$ cat config.mk
export PLATFORM = ihp-sg13g2
export DESIGN_NAME = prt_lb_mux_tmo
export DESIGN_NICKNAME = d
export VERILOG_FILES = /design/src/rtl/prt_lb_mux_tmo.sv
export SDC_FILE = /design/constraint.sdc
export NUM_CORES = 1
export LEC_CHECK = 0
export ABC_AREA = 1
export BUFFER_PORTS_ARGS = -buffer_cell sg13g2_buf_4
export CAP_MARGIN = 10
export CELL_PAD_IN_SITES_DETAIL_PLACEMENT = 1
export CELL_PAD_IN_SITES_GLOBAL_PLACEMENT = 1
export CORE_ASPECT_RATIO = 0.6
export CORE_MARGIN = 30
export CORE_UTILIZATION = 30
export CTS_CLUSTER_SIZE = 6
export DETAILED_ROUTE_END_ITERATION = 10
export PLACE_DENSITY_LB_ADDON = 0.05
export SETUP_SLACK_MARGIN = 0.3
export SYNTH_ARGS = -nofsm -noshare
export SYNTH_HDL_FRONTEND = slang
export SYNTH_SLANG_ARGS = --single-unit
$ cat constraint.sdc
create_clock -name CLK_IN -period 1.2 [get_ports CLK_IN]
set_clock_uncertainty 0.05 [all_clocks]
set_input_delay 0.18 -clock CLK_IN [delete_from_list [all_inputs] [get_ports CLK_IN]]
set_output_delay 0.18 -clock CLK_IN [all_outputs]
set_load 0.01 [all_outputs]
$ cat src/rtl/prt_lb_mux_tmo.sv
// prt_lb_mux_tmo: local-bus demultiplexer with one upstream master and
// P_PORTS downstream slaves. Writes are fire-and-forget. Reads block until
// the selected slave answers. Protocol errors set a sticky flag.
// Optional feature macro PRT_LB_MUX_TMO_EN adds a read timeout of P_TMO
// cycles. On expiry the module returns P_ERR_DAT and sets STA_TMO_OUT.
module prt_lb_mux_tmo #(
  parameter int          P_PORTS   = 11,
  parameter int          P_ADR_UP  = 22,
  parameter int          P_ADR_DWN = 16,
  parameter int          P_TMO     = 1024,
  parameter logic [31:0] P_ERR_DAT = 32'hDEADBEEF
) (
  input  logic                   CLK_IN,
  input  logic                   RST_IN,
  input  logic [P_ADR_UP-1:0]    UP_ADR_IN,
  input  logic                   UP_WR_IN,
  input  logic                   UP_RD_IN,
  input  logic [31:0]            UP_DAT_IN,
  output logic [31:0]            UP_DAT_OUT,
  output logic                   UP_VLD_OUT,
  output logic [P_ADR_DWN-1:0]   DWN_ADR_OUT,
  output logic [31:0]            DWN_DAT_OUT,
  output logic [P_PORTS-1:0]     DWN_WR_OUT,
  output logic [P_PORTS-1:0]     DWN_RD_OUT,
  input  logic [P_PORTS*32-1:0]  DWN_DAT_IN,
  input  logic [P_PORTS-1:0]     DWN_VLD_IN,
  output logic                   STA_TMO_OUT,
  output logic                   STA_ERR_OUT,
  input  logic                   STA_CLR_IN
);

  localparam int LP_SW = P_ADR_UP - P_ADR_DWN;
  localparam int LP_IW = (P_PORTS > 1) ? $clog2(P_PORTS) : 1;

  typedef enum logic [1:0] {ST_IDLE, ST_RD_WAIT, ST_RESP} state_t;

  state_t               r_state, w_state_next;
  logic [LP_IW-1:0]     r_sel;
  logic [P_PORTS-1:0]   r_dwn_wr, r_dwn_rd;
  logic [P_ADR_DWN-1:0] r_dwn_adr;
  logic [31:0]          r_dwn_dat, r_up_dat;
  logic                 r_up_vld, r_err, r_tmo;

  logic [LP_SW-1:0]     w_sel;
  logic [LP_IW-1:0]     w_sel_idx;
  logic                 w_sel_ok;
  logic [P_PORTS-1:0]   w_onehot;
  logic [31:0]          w_dwn_dat [P_PORTS];
  logic [P_PORTS-1:0]   w_wr_next, w_rd_next;
  logic                 w_req_load, w_sel_load, w_cap_en, w_up_vld_next;
  logic [31:0]          w_cap_dat;
  logic                 w_err_set, w_tmo_set, w_tmo_hit;

  // Unpack the flat per-port read-data bus into an indexable array.
  generate
    for (genvar gi = 0; gi < P_PORTS; gi++) begin : g_unpack
      assign w_dwn_dat[gi] = DWN_DAT_IN[gi*32 +: 32];
    end
  endgenerate

  assign w_sel     = UP_ADR_IN[P_ADR_UP-1:P_ADR_DWN];
  assign w_sel_idx = w_sel[LP_IW-1:0];
  assign w_sel_ok  = ({{(32-LP_SW){1'b0}}, w_sel} < $unsigned(P_PORTS));
  assign w_onehot  = {{(P_PORTS-1){1'b0}}, 1'b1} << w_sel_idx;

`ifdef PRT_LB_MUX_TMO_EN
  logic [15:0] r_cnt;

  // Timeout counter: zero outside RD_WAIT, counts cycles spent waiting.
  always_ff @(posedge CLK_IN or negedge RST_IN) begin
    if (!RST_IN)                    r_cnt <= '0;
    else if (r_state == ST_RD_WAIT) r_cnt <= r_cnt + 16'd1;
    else                            r_cnt <= '0;
  end

  // Expiry is reached on the P_TMO-th cycle in RD_WAIT.
  assign w_tmo_hit   = (r_cnt == 16'(P_TMO - 1));
  assign STA_TMO_OUT = r_tmo;
`else
  logic w_tmo_unused;
  assign w_tmo_unused = |16'(P_TMO) | r_tmo;
  assign w_tmo_hit    = 1'b0;
  assign STA_TMO_OUT  = 1'b0;
`endif

  // Next-state and request decode. A valid response has priority over timeout expiry.
  always_comb begin
    w_state_next  = r_state;
    w_wr_next     = '0;
    w_rd_next     = '0;
    w_req_load    = 1'b0;
    w_sel_load    = 1'b0;
    w_cap_en      = 1'b0;
    w_cap_dat     = P_ERR_DAT;
    w_up_vld_next = 1'b0;
    w_err_set     = 1'b0;
    w_tmo_set     = 1'b0;
    case (r_state)
      ST_IDLE: begin
        if (UP_WR_IN && UP_RD_IN) begin
          w_err_set = 1'b1;
        end else if (UP_WR_IN) begin
          if (w_sel_ok) begin
            w_wr_next  = w_onehot;
            w_req_load = 1'b1;
          end else begin
            w_err_set = 1'b1;
          end
        end else if (UP_RD_IN) begin
          if (w_sel_ok) begin
            w_rd_next    = w_onehot;
            w_req_load   = 1'b1;
            w_sel_load   = 1'b1;
            w_state_next = ST_RD_WAIT;
          end else begin
            // Unmapped port: answer immediately with the error pattern.
            w_err_set     = 1'b1;
            w_cap_en      = 1'b1;
            w_up_vld_next = 1'b1;
            w_state_next  = ST_RESP;
          end
        end
      end
      ST_RD_WAIT: begin
        w_err_set = UP_WR_IN | UP_RD_IN;
        if (DWN_VLD_IN[r_sel]) begin
          w_cap_en      = 1'b1;
          w_cap_dat     = w_dwn_dat[r_sel];
          w_up_vld_next = 1'b1;
          w_state_next  = ST_RESP;
        end else if (w_tmo_hit) begin
          w_cap_en      = 1'b1;
          w_tmo_set     = 1'b1;
          w_up_vld_next = 1'b1;
          w_state_next  = ST_RESP;
        end
      end
      ST_RESP: begin
        w_err_set    = UP_WR_IN | UP_RD_IN;
        w_state_next = ST_IDLE;
      end
      default: w_state_next = ST_IDLE;
    endcase
  end

  // State register and registered datapath/strobe outputs.
  always_ff @(posedge CLK_IN or negedge RST_IN) begin
    if (!RST_IN) begin
      r_state   <= ST_IDLE;
      r_sel     <= '0;
      r_dwn_wr  <= '0;
      r_dwn_rd  <= '0;
      r_dwn_adr <= '0;
      r_dwn_dat <= '0;
      r_up_dat  <= '0;
      r_up_vld  <= 1'b0;
    end else begin
      r_state  <= w_state_next;
      r_dwn_wr <= w_wr_next;
      r_dwn_rd <= w_rd_next;
      r_up_vld <= w_up_vld_next;
      if (w_sel_load) r_sel <= w_sel_idx;
      if (w_req_load) begin
        r_dwn_adr <= UP_ADR_IN[P_ADR_DWN-1:0];
        r_dwn_dat <= UP_DAT_IN;
      end
      if (w_cap_en) r_up_dat <= w_cap_dat;
    end
  end

  // Sticky status flags; a set event in the same cycle beats a clear.
  always_ff @(posedge CLK_IN or negedge RST_IN) begin
    if (!RST_IN) begin
      r_err <= 1'b0;
      r_tmo <= 1'b0;
    end else begin
      if (w_err_set)       r_err <= 1'b1;
      else if (STA_CLR_IN) r_err <= 1'b0;
      if (w_tmo_set)       r_tmo <= 1'b1;
      else if (STA_CLR_IN) r_tmo <= 1'b0;
    end
  end

  assign UP_DAT_OUT  = r_up_dat;
  assign UP_VLD_OUT  = r_up_vld;
  assign DWN_ADR_OUT = r_dwn_adr;
  assign DWN_DAT_OUT = r_dwn_dat;
  assign DWN_WR_OUT  = r_dwn_wr;
  assign DWN_RD_OUT  = r_dwn_rd;
  assign STA_ERR_OUT = r_err;

endmodule

**After elaboration in Yosys (flattened, before gate mapping)**

Cells that the tools add are included.

- Magnitude comparators: 3
- Eq/ne operators: 6
- Shift-type cells: 1
- Multiplexer cells: 40
- Bitwise operators: 2
- Reductions and logical operators: 5

Operator list:

| operator | count |
|---|---|
| binary-select mux 32 bit (select 4 bit) | 1 |
| 2-to-1 mux 32 bit | 4 |
| 2-to-1 mux 11 bit | 8 |
| 2-to-1 mux 1 bit | 18 |
| << shifter 1 x 4 -> 11 bit, first input constant | 1 |
| 2-to-1 mux 2 bit | 5 |
| != test 2 bit, second input constant | 4 |
| less-than comparator 6 x 4 -> 1 bit, second input constant | 1 |
| >= comparator 5 bit, second input constant | 1 |
| less-than comparator 4 x 5 -> 1 bit, second input constant | 1 |
| inverter 4 -> 5 bit | 1 |
| binary-select mux 1 bit (select 4 bit) | 1 |
| case mux 1 bit (2 select lines) | 2 |
| case mux 2 bit (2 select lines) | 1 |
| AND reduction 4 bit | 1 |
| == test 2 x 1 -> 1 bit, second input constant | 1 |
| == test 2 bit, second input constant | 1 |
| logical NOT 2 bit | 1 |
| nonzero test 2 bit | 1 |
| OR reduction 2 bit | 1 |
| logical AND 1 bit | 1 |
| bitwise OR 1 bit | 1 |

- Register bits: 110
- Bits of input ports: 422
- Word-level logic and storage cells: 66

**Longest topological paths before layout**

Gate-level depths: netlist (run 1).

- Depth in word-level cells: 7
- Depth in mapped cells: 13
- Mapped depth without buffers: 11

**Worst setup path before layout (run 1)**

OpenSTA, ideal clock, no wires.

- Kind: register -> register
- Start point: register r_sel[1]
- End point: register r_up_dat[13], in the netlist UP_DAT_OUT[13]
- Arrival time: 1.017 ns
- Required time: 1.032 ns
- Path slack: 0.015 ns
- Stages on the path, launching flop included: 14
- Buffers on the path: 3
- Clock period less this slack: 1.185 ns
- Path through: dfrbpq_1 buf_8 nand2_2 buf_8 inv_8 nand3_1 nor2b_1 nand2_2 nand2_2 nand2_2 nand2_2 buf_8 nor2b_2 nor2b_2

- Longest elaborated chain between the ends: 6
- Elaborated cells between the ends (all ways): 10
- Those cells by class: mux: 9; bitwise: 1

RTL lines:

| item | RTL line | text |
|---|---|---|
| start, declared | 38 | `logic [LP_IW-1:0] r_sel;` |
| start signal, assigned | 162 | `if (w_sel_load) r_sel <= w_sel_idx;` |
| inverter 4 -> 5 bit (implied by the code) | 128 | `w_cap_dat = w_dwn_dat[r_sel];` |
| binary-select mux 32 bit (select 4 bit) | 128 |  |
| 2-to-1 mux 32 bit (implied by the code) (2 in a row) | 128 |  |
| 2-to-1 mux 32 bit | 126 | `if (DWN_VLD_IN[r_sel]) begin` |
| 2-to-1 mux 32 bit | 98 | `case (r_state)` |
| end signal, assigned | 167 | `if (w_cap_en) r_up_dat <= w_cap_dat;` |
| end, declared | 41 | `logic [31:0] r_dwn_dat, r_up_dat;` |

Several ways; a longest one is shown, not always the timed one. The select of a mux whose other input is x is not followed.
A chain may end at the register's enable or synchronous reset.

**Worst setup path in the final report (run 1)**

- Start point: register r_sel[0]
- End point: register r_up_dat[19], in the netlist UP_DAT_OUT[19]

Same word-level chain as after synthesis.

==> results.yml, run 1 <==
synth:
  synth_top_cell_area_share_pct: 35.21
  synth_compound_area_share_pct: 12.14
  synth_area_leader_cell: "dfrbpq_1"
  avgSynthCellArea_um2: 11.72
  ys_seq_area_share_pct: 35.21
  synth_mux_area_share_pct: 0
  synth_area_um2: 15300
  yosysWarnings: 1
  ys_types: 25
  synth_xor_area_share_pct: 0
  synth_nets: 1728
  ys_ff_latch: 110
  synthCells: 1306
  synth_comb_area_leader: "simple AND/OR/NAND/NOR gates"
  synthTopCellsByArea: "dfrbpq_1, nand2_1, nand2b_1"
  synth-simple-area-share_pct: 41.07
floorplanning:
  die_h_um: 234.9
  initial_core_util_pct: 30.26
  die_area_um2: 82600
  io_pins: 527
  die_width_um: 351.6
  rows: 46
  fp.coreArea_um2: 50580
  tapCellCount: 0
clocking:
  clkTransAtPathRegs_ns: 0.03
  clockRootBuffer: "buf_16"
  cts_made_buffers: 17
  clock_tree.buffer_depth: 2
  clkSinkCount: 110
  htree_levels: 4
  cts_tree: "built"
  cts_hold_buf: 0
  worstSkewPairLatency_ns: 0.22
sta:
  fmax_mhz: 724.1
  setup_viol: 33
  worstMarginPinSlew_ns: 0.2704
  timing.final.ws_setup_ns: -0.1810
  slew_headroom_pct: 89.22
  maxSlewViolCount: 0
  min_period_over_period_pct: 115.1
  period_minus_slack_ns: 1.381
  fanout_violations: 1
  hold_viol: 0
  rsz0062_at_grt: "true"
setup_path:
  r2r_end: "UP_DAT_OUT[19]$_DFFE_PN0P_"
  reg2reg_depth: 12
  crit_path_end_kind: "flip-flop"
  rr_startpoint: "r_sel[0]$_DFFE_PN0P_"
  path_class: "reg2reg"
  worst_ep_arrival_time_ns: 1.44
  cp_data_required_time_ns: 1.26
  critPathLaunchType: "flip-flop"
  worst-path-max-fanout: 8
  r2r_setup_slack_ns: -0.18
status:
  outcome: "finished with violations"
  violations: "max-fanout violations, negative setup slack"
layout:
  finalNetCount: 2441
  stdcell_count: 2019
  fillers: 3584
  final_common_cell: "buf_4"
  layout_common_cells: "buf_4, nand2_1, nand2b_1, inv_1, a21oi_1"
  design_area_um2: 27450
  drive_gt1_share_pct: 41.65
  synthToLayoutAreaGrowth_pct: 79.40
  antennaDiodeCount: 0
placement:
  io_buffers: 525
  postPlaceCellArea_um2: 25020
  dpl.cell_count: 1973
  globalplace.congestion: 0.6117
  hpwl_mm: 62.54
detailed_routing:
  drt_wl_total_mm: 71.35
  ant_nets: 0
  vias: 10730
  initialDrtViolationCount: 580
  routed_via_density: 5.315
  wire_per_inst_um: 35.34
  drc: 0
  firstDrtPassIters: 4
min_path:
  hold_class: "in2reg"
  hold_path_end: "DWN_DAT_OUT[25]$_DFFE_PN0P_"
  hold_start: "UP_DAT_IN[25]"
  holdPathStages: 3
global_routing:
  grt_usage_pct: 11.05
  grt_antenna_before_repair: 0
  grt_overflow: 0
  grt_max_degree: 17
  grt_pass1_wl_mm: 99.34
  grt_pass1_vias: 11760
power:
  cellPowerDensity_nw_per_um2: 642.2
  leakage_nw: 1515
  ir_drop_v: 0.03178
run:
  maxCapViolCount: 0
-- report_power, final --
part,switching (W),internal [W]
registers,0.000366,0.00601
logic,0.00392,0.00420
clock network,0.00108,0.00205
-- through the flow --
step                setup TNS, ns  utilization, %  setup slack [ns]  total power (W)  hold WS (ns)
floorplan                       0               -           0.01477         0.009843        0.1863
global placement           -5.881           49.42           -0.1551          0.01391        0.2288
detailed placement         -9.930           49.47           -0.2677          0.01405        0.2337
CTS                        -3.417           53.48           -0.1259          0.01759       0.03393
global route               -7.476           54.28           -0.2513          0.01869       0.04440
finish                     -5.003           54.28           -0.1810          0.01763       0.08306
-- sequential cells by signal, summed over array words and instances, names as in the netlist --
signal,cells
DWN_DAT_OUT,32
UP_DAT_OUT,32
DWN_ADR_OUT,16
DWN_RD_OUT,11
DWN_WR_OUT,11
r_sel,4
r_state,2
STA_ERR_OUT,1
UP_VLD_OUT,1
-- critical path: stages, from the launching register on --
cell and delay (ns):
dfrbpq_2 0.24, buf_2 0.10, nor2_2 0.04, nand3_1 0.06, nand2_1 0.06, nor2b_1 0.09, nand2_2 0.08, buf_2 0.09
a21oi_2 0.10, buf_8 0.13, buf_16 0.09, nand2_1 0.05, nor2b_2 0.09
-- how the worst max path moves through the flow --
stage                                     from                         end  slack (ns)  depth (start not counted)
final                     r_sel[0]$_DFFE_PN0P_  UP_DAT_OUT[19]$_DFFE_PN0P_       -0.18                         12
after detailed placement  r_sel[2]$_DFFE_PN0P_  UP_DAT_OUT[19]$_DFFE_PN0P_       -0.27                         12
after global routing      r_sel[0]$_DFFE_PN0P_  UP_DAT_OUT[13]$_DFFE_PN0P_       -0.25                         14
after floorplan           r_sel[1]$_DFFE_PN0P_  UP_DAT_OUT[13]$_DFFE_PN0P_        0.01                         13
after CTS                 r_sel[0]$_DFFE_PN0P_  UP_DAT_OUT[26]$_DFFE_PN0P_       -0.13                         12
after global placement    r_sel[0]$_DFFE_PN0P_  UP_DAT_OUT[18]$_DFFE_PN0P_       -0.16                         11
-- final cells by class --
| cell class | count | area (um2) | area share [%] |
|---|---|---|---|
| multi-input combinational | 960 | 8528 | 31.06 |
| clock buffer | 17 | 771.1 | 2.809 |
| tie | 1 | 7.258 | 0.02644 |
| sequential | 110 | 5396 | 19.66 |
| timing repair buffer | 788 | 11920 | 43.41 |
| inverter | 141 | 821.9 | 2.994 |
| clock inverter | 2 | 10.89 | 0.03965 |
-- synthesized netlist by cell type --
master / number
nor2_1: 105
nor2_2: 2
inv_4: 3
nand2b_1: 155
dfrbpq_1: 110
buf_1: 38
inv_8: 1
a22oi_1: 1
a21oi_2: 1
nand2_2: 12
nor3_1: 47
buf_2: 36
inv_1: 136
nand3_1: 103
buf_8: 8
nand3b_1: 3
nand2_1: 287
o21ai_1: 76
inv_2: 1
tielo: 1
nor3_2: 1
nor2b_2: 26
a21oi_1: 126
buf_4: 12
nor2b_1: 15
-- what timing repair did --
item | in CTS | in global routing
resized for setup | 123 | 53
endpoints found under the setup margin | 105 | 109
setup buffers | 16 | 11
pin swaps | 17 | 15
-- logic make-up after synthesis --
| logic type | count (synthesis) |
|---|---|
| compound gates | 204 |
| buf+inv | 235 |
| flops | 110 |
| other cells | 1 |
| simple gates | 756 |
-- layer usage --
layer	part of all wire [%]	GRT usage (%)	wire length, um
Metal2	57	28.94	40690
Metal3	41	16.50	29160
Metal4	2.0	0.05674	1456
Metal5	0.055	0	39
Note: power is estimated with default switching activity, not from simulation.
==> run 2, diff against run 1 <==
Settings changed: CORE_ASPECT_RATIO 0.6 to 1.75.
==> results.yml, run 2 (synthesized netlist as in run 1, its figures left out) <==
status:
  outcome: "finished with violations"
  violations: "max-fanout violations, negative setup slack"
floorplanning:
  die_h_um: 358.8
  tapCellCount: 0
  fp.coreArea_um2: 50240
  rows: 78
  initial_core_util_pct: 30.46
  die_width_um: 230.7
  die_area_um2: 82780
  io_pins: 527
detailed_routing:
  firstDrtPassIters: 4
  vias: 10420
  ant_nets: 0
  drt_wl_total_mm: 68.67
  initialDrtViolationCount: 384
  routed_via_density: 5.200
  drc: 0
  wire_per_inst_um: 34.28
clocking:
  clkTransAtPathRegs_ns: 0.03
  cts_hold_buf: 0
  htree_levels: 4
  cts_tree: "built"
  cts_made_buffers: 17
  worstSkewPairLatency_ns: 0.23
  clock_tree.buffer_depth: 2
  clockRootBuffer: "buf_16"
  clkSinkCount: 110
sta:
  rsz0062_at_grt: "true"
  tns_ns: -3.195
  min_period_over_period_pct: 110.5
  slew_headroom_pct: 89.25
  whs_ns: 0.07343
  fanout_violations: 1
  setup_viol: 33
  timing.final.ws_setup_ns: -0.1264
  maxSlewViolCount: 0
  hold_viol: 0
  worstMarginPinSlew_ns: 0.2695
  period_minus_slack_ns: 1.326
  fmax_mhz: 753.9
layout:
  synthToLayoutAreaGrowth_pct: 78.91
  layout_common_cells: "buf_4, nand2_1, nand2b_1, inv_1, a21oi_1"
  antennaDiodeCount: 0
  drive_gt1_share_pct: 42.44
  fin_util_pct: 54.49
  final_common_cell: "buf_4"
  finalNetCount: 2425
power:
  combPwrFrac_pct: 46.1
  power.internal_w: 0.01225
  ir_drop_v: 0.009655
  swShare_pct: 30.21
  leakage_nw: 1505
  pwr-share-clk_pct: 17.6
  cellPowerDensity_nw_per_um2: 641.4
  total_power_w: 0.01756
  p_seq_share_pct: 36.3
  power.switching_w: 0.005304
setup_path:
  worst_ep_arrival_time_ns: 1.37
  critPathLaunchType: "flip-flop"
  worst-path-max-fanout: 7
  cp_data_required_time_ns: 1.25
  crit_path_end_kind: "flip-flop"
  path_class: "reg2reg"
placement:
  io_buffers: 525
  globalplace.congestion: 0.6554
  pre_cts_slack_ns: -0.3452
  hpwl_mm: 59.66
global_routing:
  grt_antenna_before_repair: 0
  grt_pass1_wl_mm: 95.64
  grt_pass1_vias: 11950
  grt_max_degree: 17
  grt_usage_pct: 10.74
  grt_overflow: 0
min_path:
  hold_class: "in2reg"
run:
  maxCapViolCount: 0
==> run 2: changes by cell type in the layout (fill, tap and decap cells not counted), sizes merged <==
cell,before,now
buf,805,789
==> run 2: path summary, 6_finish.rpt <==
kind | cells past startpoint | end | startpoint | slack, ns
hold reg to reg | 2 | DWN_DAT_OUT[4]$_DFFE_PN0P_ | DWN_DAT_OUT[4]$_DFFE_PN0P_ | 0.24
hold / removal | 3 | DWN_DAT_OUT[7]$_DFFE_PN0P_ | UP_DAT_IN[7] | 0.07
min in group asynchronous | 2 | UP_DAT_OUT[24]$_DFFE_PN0P_ | RST_IN | 0.25
setup / recovery | 12 | UP_DAT_OUT[15]$_DFFE_PN0P_ | r_sel[2]$_DFFE_PN0P_ | -0.13
setup reg to reg | 12 | UP_DAT_OUT[15]$_DFFE_PN0P_ | r_sel[2]$_DFFE_PN0P_ | -0.13
max in group asynchronous | 3 | DWN_ADR_OUT[7]$_DFFE_PN0P_ | RST_IN | 0.52
==> run 2: power by group through the flow <==
stage / clock network (W) / registers, W / logic, W
after floorplan: 0 / 0.00643 / 0.00341
after global placement: 0 / 0.00635 / 0.00735
after detailed placement: 0 / 0.00637 / 0.00744
after CTS: 0.00314 / 0.00635 / 0.00777
after global routing: 0.00327 / 0.00643 / 0.00886
final: 0.00310 / 0.00637 / 0.00809
==> run 2: area by class of cell <==
| cell class | instances | area [um2] |
|---|---|---|
| fillers | 3567 | 22860 |
| flip-flops and latches | 110 | 5398 |
| inverters | 141 | 825.6 |
| tie cells | 1 | 7.258 |
| repair buffers | 772 | 11750 |
| multi-input cells | 960 | 8613 |
| clock inverters | 2 | 10.89 |
| clock buffers | 17 | 771.1 |
==> run 2: routing by layer <==
layer   global-route usage, %  wire length (um)
Metal5                      0                20
Metal4                      0               198
Metal3                  21.96             39370
Metal2                  20.66             29080
==> run 2: worst max-delay path: stages (launching register included) <==
cell      delay [ns]
dfrbpq_2        0.27
buf_8           0.12
nand2_2         0.04
nand3_1         0.05
nand2_1         0.07
nor2b_2         0.06
nand2_2         0.09
a21oi_2         0.11
buf_8           0.12
buf_8           0.08
nand2_2         0.05
nand2_2         0.04
nand2_1         0.05
==> run 2: timing repair <==
| action | CTS | global route |
|---|---|---|
| resized for setup | 85 | 102 |
| pin swaps | 20 | 22 |
| setup endpoints to repair | 108 | 109 |
| hold endpoints to repair | 0 | 0 |
| setup buffers | 16 | 10 |
==> run 2: stage by stage <==
stage          std cells  instance area [um2]
3_5_place_dp        1958                24860
5_1_grt             2003                27380
2_1_floorplan       1306                15800
6_report            2003                27380
4_1_cts             1993                26600
3_3_place_gp        1956                24840
==> run 3, diff against run 2 <==
Settings changed: ABC_AREA 1 to default, CORE_UTILIZATION 30 to 31.
==> results.yml, run 3 <==
setup_path:
  crit_top_cell: "buf_8"
  critical_path_buf_inv_count: 4
  crit_path_cell_trace: "buf_8 > buf_8 > nor2b_2 > a22oi_1 > or2_1 > a21oi_2 > buf_8 > buf_16 > mux2_1"
  max_stage_delay_ns: 0.20
  crit_path_end_kind: "flip-flop"
  path_class: "reg2reg"
  cp_data_required_time_ns: 1.32
  crit_slowest_cell: "dfrbpq_2"
  critPathTopFamily: "buffers and inverters"
  worst_ep_arrival_time_ns: 1.49
  critPathLaunchType: "flip-flop"
  worst-path-max-fanout: 7
sta:
  maxSlewViolCount: 0
  fmax_mhz: 731.4
  setup_viol: 35
  whs_ns: 0.02510
  timing.final.ws_setup_ns: -0.1672
  tns_ns: -4.908
  hold_viol: 0
  fanout_violations: 1
  min_period_over_period_pct: 113.9
  rsz0062_at_grt: "true"
  worstMarginPinSlew_ns: 0.2483
  slew_headroom_pct: 90.10
  period_minus_slack_ns: 1.367
layout:
  drive_gt1_share_pct: 49.16
  multi_input_area_um2: 7337
  finalNetCount: 1843
  antennaDiodeCount: 0
  fillers: 2722
  stdcell_count: 1434
  synthToLayoutAreaGrowth_pct: 84.16
  layout_common_cells: "buf_4, mux2_1, buf_1, dfrbpq_1, a22oi_1"
  seq_area_um2: 5414
  final_common_cell: "buf_4"
synth:
  synthTopCellsByArea: "dfrbpq_1, mux2_1, a22oi_1"
  ys_seq_area_share_pct: 39.72
  synth_area_leader_cell: "dfrbpq_1"
  ys_ff_latch: 110
  synth-simple-area-share_pct: 7.555
  synth_xor_area_share_pct: 0
  yosysWarnings: 1
  synthCells: 703
  synth_compound_area_share_pct: 13.57
  synth_common_cells: "mux2_1, dfrbpq_1, a22oi_1, o21ai_1, a21o_1"
  synth.most_common_cell: "mux2_1"
  ys_types: 28
  synth_comb_area_leader: "multiplexers"
  ys.flop_type: "dfrbpq_1"
  synth_nets: 1125
  synth_area_um2: 13570
  synth_mux_area_share_pct: 31.92
  synth_top_cell_area_share_pct: 39.72
  avgSynthCellArea_um2: 19.31
status:
  violations: "max-fanout violations, negative setup slack"
  outcome: "finished with violations"
power:
  total_power_w: 0.01695
  cellPowerDensity_nw_per_um2: 678.0
  leakage_nw: 1319
  ir_drop_v: 0.01306
detailed_routing:
  firstDrtPassIters: 4
  ant_nets: 0
  vias: 8149
  routed_via_density: 5.683
  drc: 0
  wire_per_inst_um: 44.46
  initialDrtViolationCount: 297
  drt_wl_total_mm: 63.76
global_routing:
  grt_usage_pct: 11.19
  grt_antenna_before_repair: 0
  grt_max_degree: 17
  metal4_usage_pct: 0.08322
  grt_pass1_wl_mm: 85.91
  use_metal3_pct: 19.58
  grt_pass1_vias: 9284
  grt_overflow: 0
  gr-usage-metal2_pct: 25.67
  busiest_layer: "Metal2"
floorplanning:
  io_pins: 527
  die_width_um: 218.2
  fp.coreArea_um2: 43580
  tapCellCount: 0
  initial_core_util_pct: 31.14
  rows: 73
  die_area_um2: 73480
  die_h_um: 336.8
clocking:
  htree_levels: 4
  clkTransAtPathRegs_ns: 0.03
  worstSkewPairLatency_ns: 0.31
  clock_tree.buffer_depth: 2
  clockRootBuffer: "buf_8"
  cts_tree: "built"
  cts_made_buffers: 17
  clkSinkCount: 110
placement:
  hpwl_mm: 53.75
  globalplace.congestion: 0.6657
  dpl.cell_count: 1326
  io_buffers: 525
  pre_cts_slack_ns: -0.3337
run:
  maxCapViolCount: 0
min_path:
  hold_class: "in2reg"
==> run 3: cell count changes after synthesis, sizes merged, moves of 31 or more <==
cell / previous run / this run
a21o: 0 / 33
a21oi: 127 / 3
a22oi: 1 / 90
inv: 141 / 3
mux2: 0 / 224
nand2: 299 / 17
nand2b: 155 / 16
nand3: 103 / 3
nor2: 107 / 17
nor3: 48 / 6
o21ai: 76 / 45
or2: 0 / 31
==> run 3: power by group <==
part	switching [W]	internal [W]
Clock	0.00114	0.00212
Combinational	0.00296	0.00447
Sequential	0.000329	0.00592
Total	0.00443	0.0125
==> run 3: final cells by class <==
class / count / area share, %
flip-flops and latches: 110 / 21.66
clock inverters: 2 / 0.04356
inverters: 3 / 0.06534
repair buffers: 770 / 45.47
clock buffers: 30 / 3.376
tie cells: 1 / 0.02904
multi-input cells: 518 / 29.36
==> run 3: metrics by stage <==
stage	util, %	area [um2]
after floorplan	-	13790
after global placement	51.18	22300
after detailed placement	51.25	22330
after CTS	56.29	24530
after global routing	57.36	24990
final	57.36	24990
==> run 3: path summary, 6_finish.rpt <==
path	start	cells after the start	to	slack, ns
max	r_sel[0]$_DFFE_PN0P_	9	UP_DAT_OUT[8]$_DFFE_PN0P_	-0.17
min	UP_DAT_IN[2]	2	DWN_DAT_OUT[2]$_DFFE_PN0P_	0.03
max reg2reg	r_sel[0]$_DFFE_PN0P_	9	UP_DAT_OUT[8]$_DFFE_PN0P_	-0.17
min reg2reg	STA_ERR_OUT$_DFFE_PN0P_	2	STA_ERR_OUT$_DFFE_PN0P_	0.27
max in group asynchronous	RST_IN	4	UP_DAT_OUT[6]$_DFFE_PN0P_	0.45
min in group asynchronous	RST_IN	1	DWN_DAT_OUT[0]$_DFFE_PN0P_	0.07
==> run 3: cells by family (layout without fill, tap and decap cells) <==
kind of cell    Yosys count  after routing
compound gates          171            171
buf+inv                  74            805
flops                   110            110
mux                     231            231
other cells               1              1
simple gates            116            116
==> run 3: timing repair <==
item	4_1_cts	5_1_grt
cloned	0	0
setup endpoints to repair	103	123
pin swaps	19	11
hold buffers	31	7
resized for setup	79	44
endpoints found under the hold margin	34	7
setup buffers	24	14
==> run 3: layer usage <==
metal / vias up / part of all wire (%) / wire length [um]
Metal1: 4153 / - / -
Metal2: 3931 / 50 / 31750
Metal3: 65 / 49 / 31370
Metal4: 0 / 1.0 / 645
Metal5: - / 0 / 0
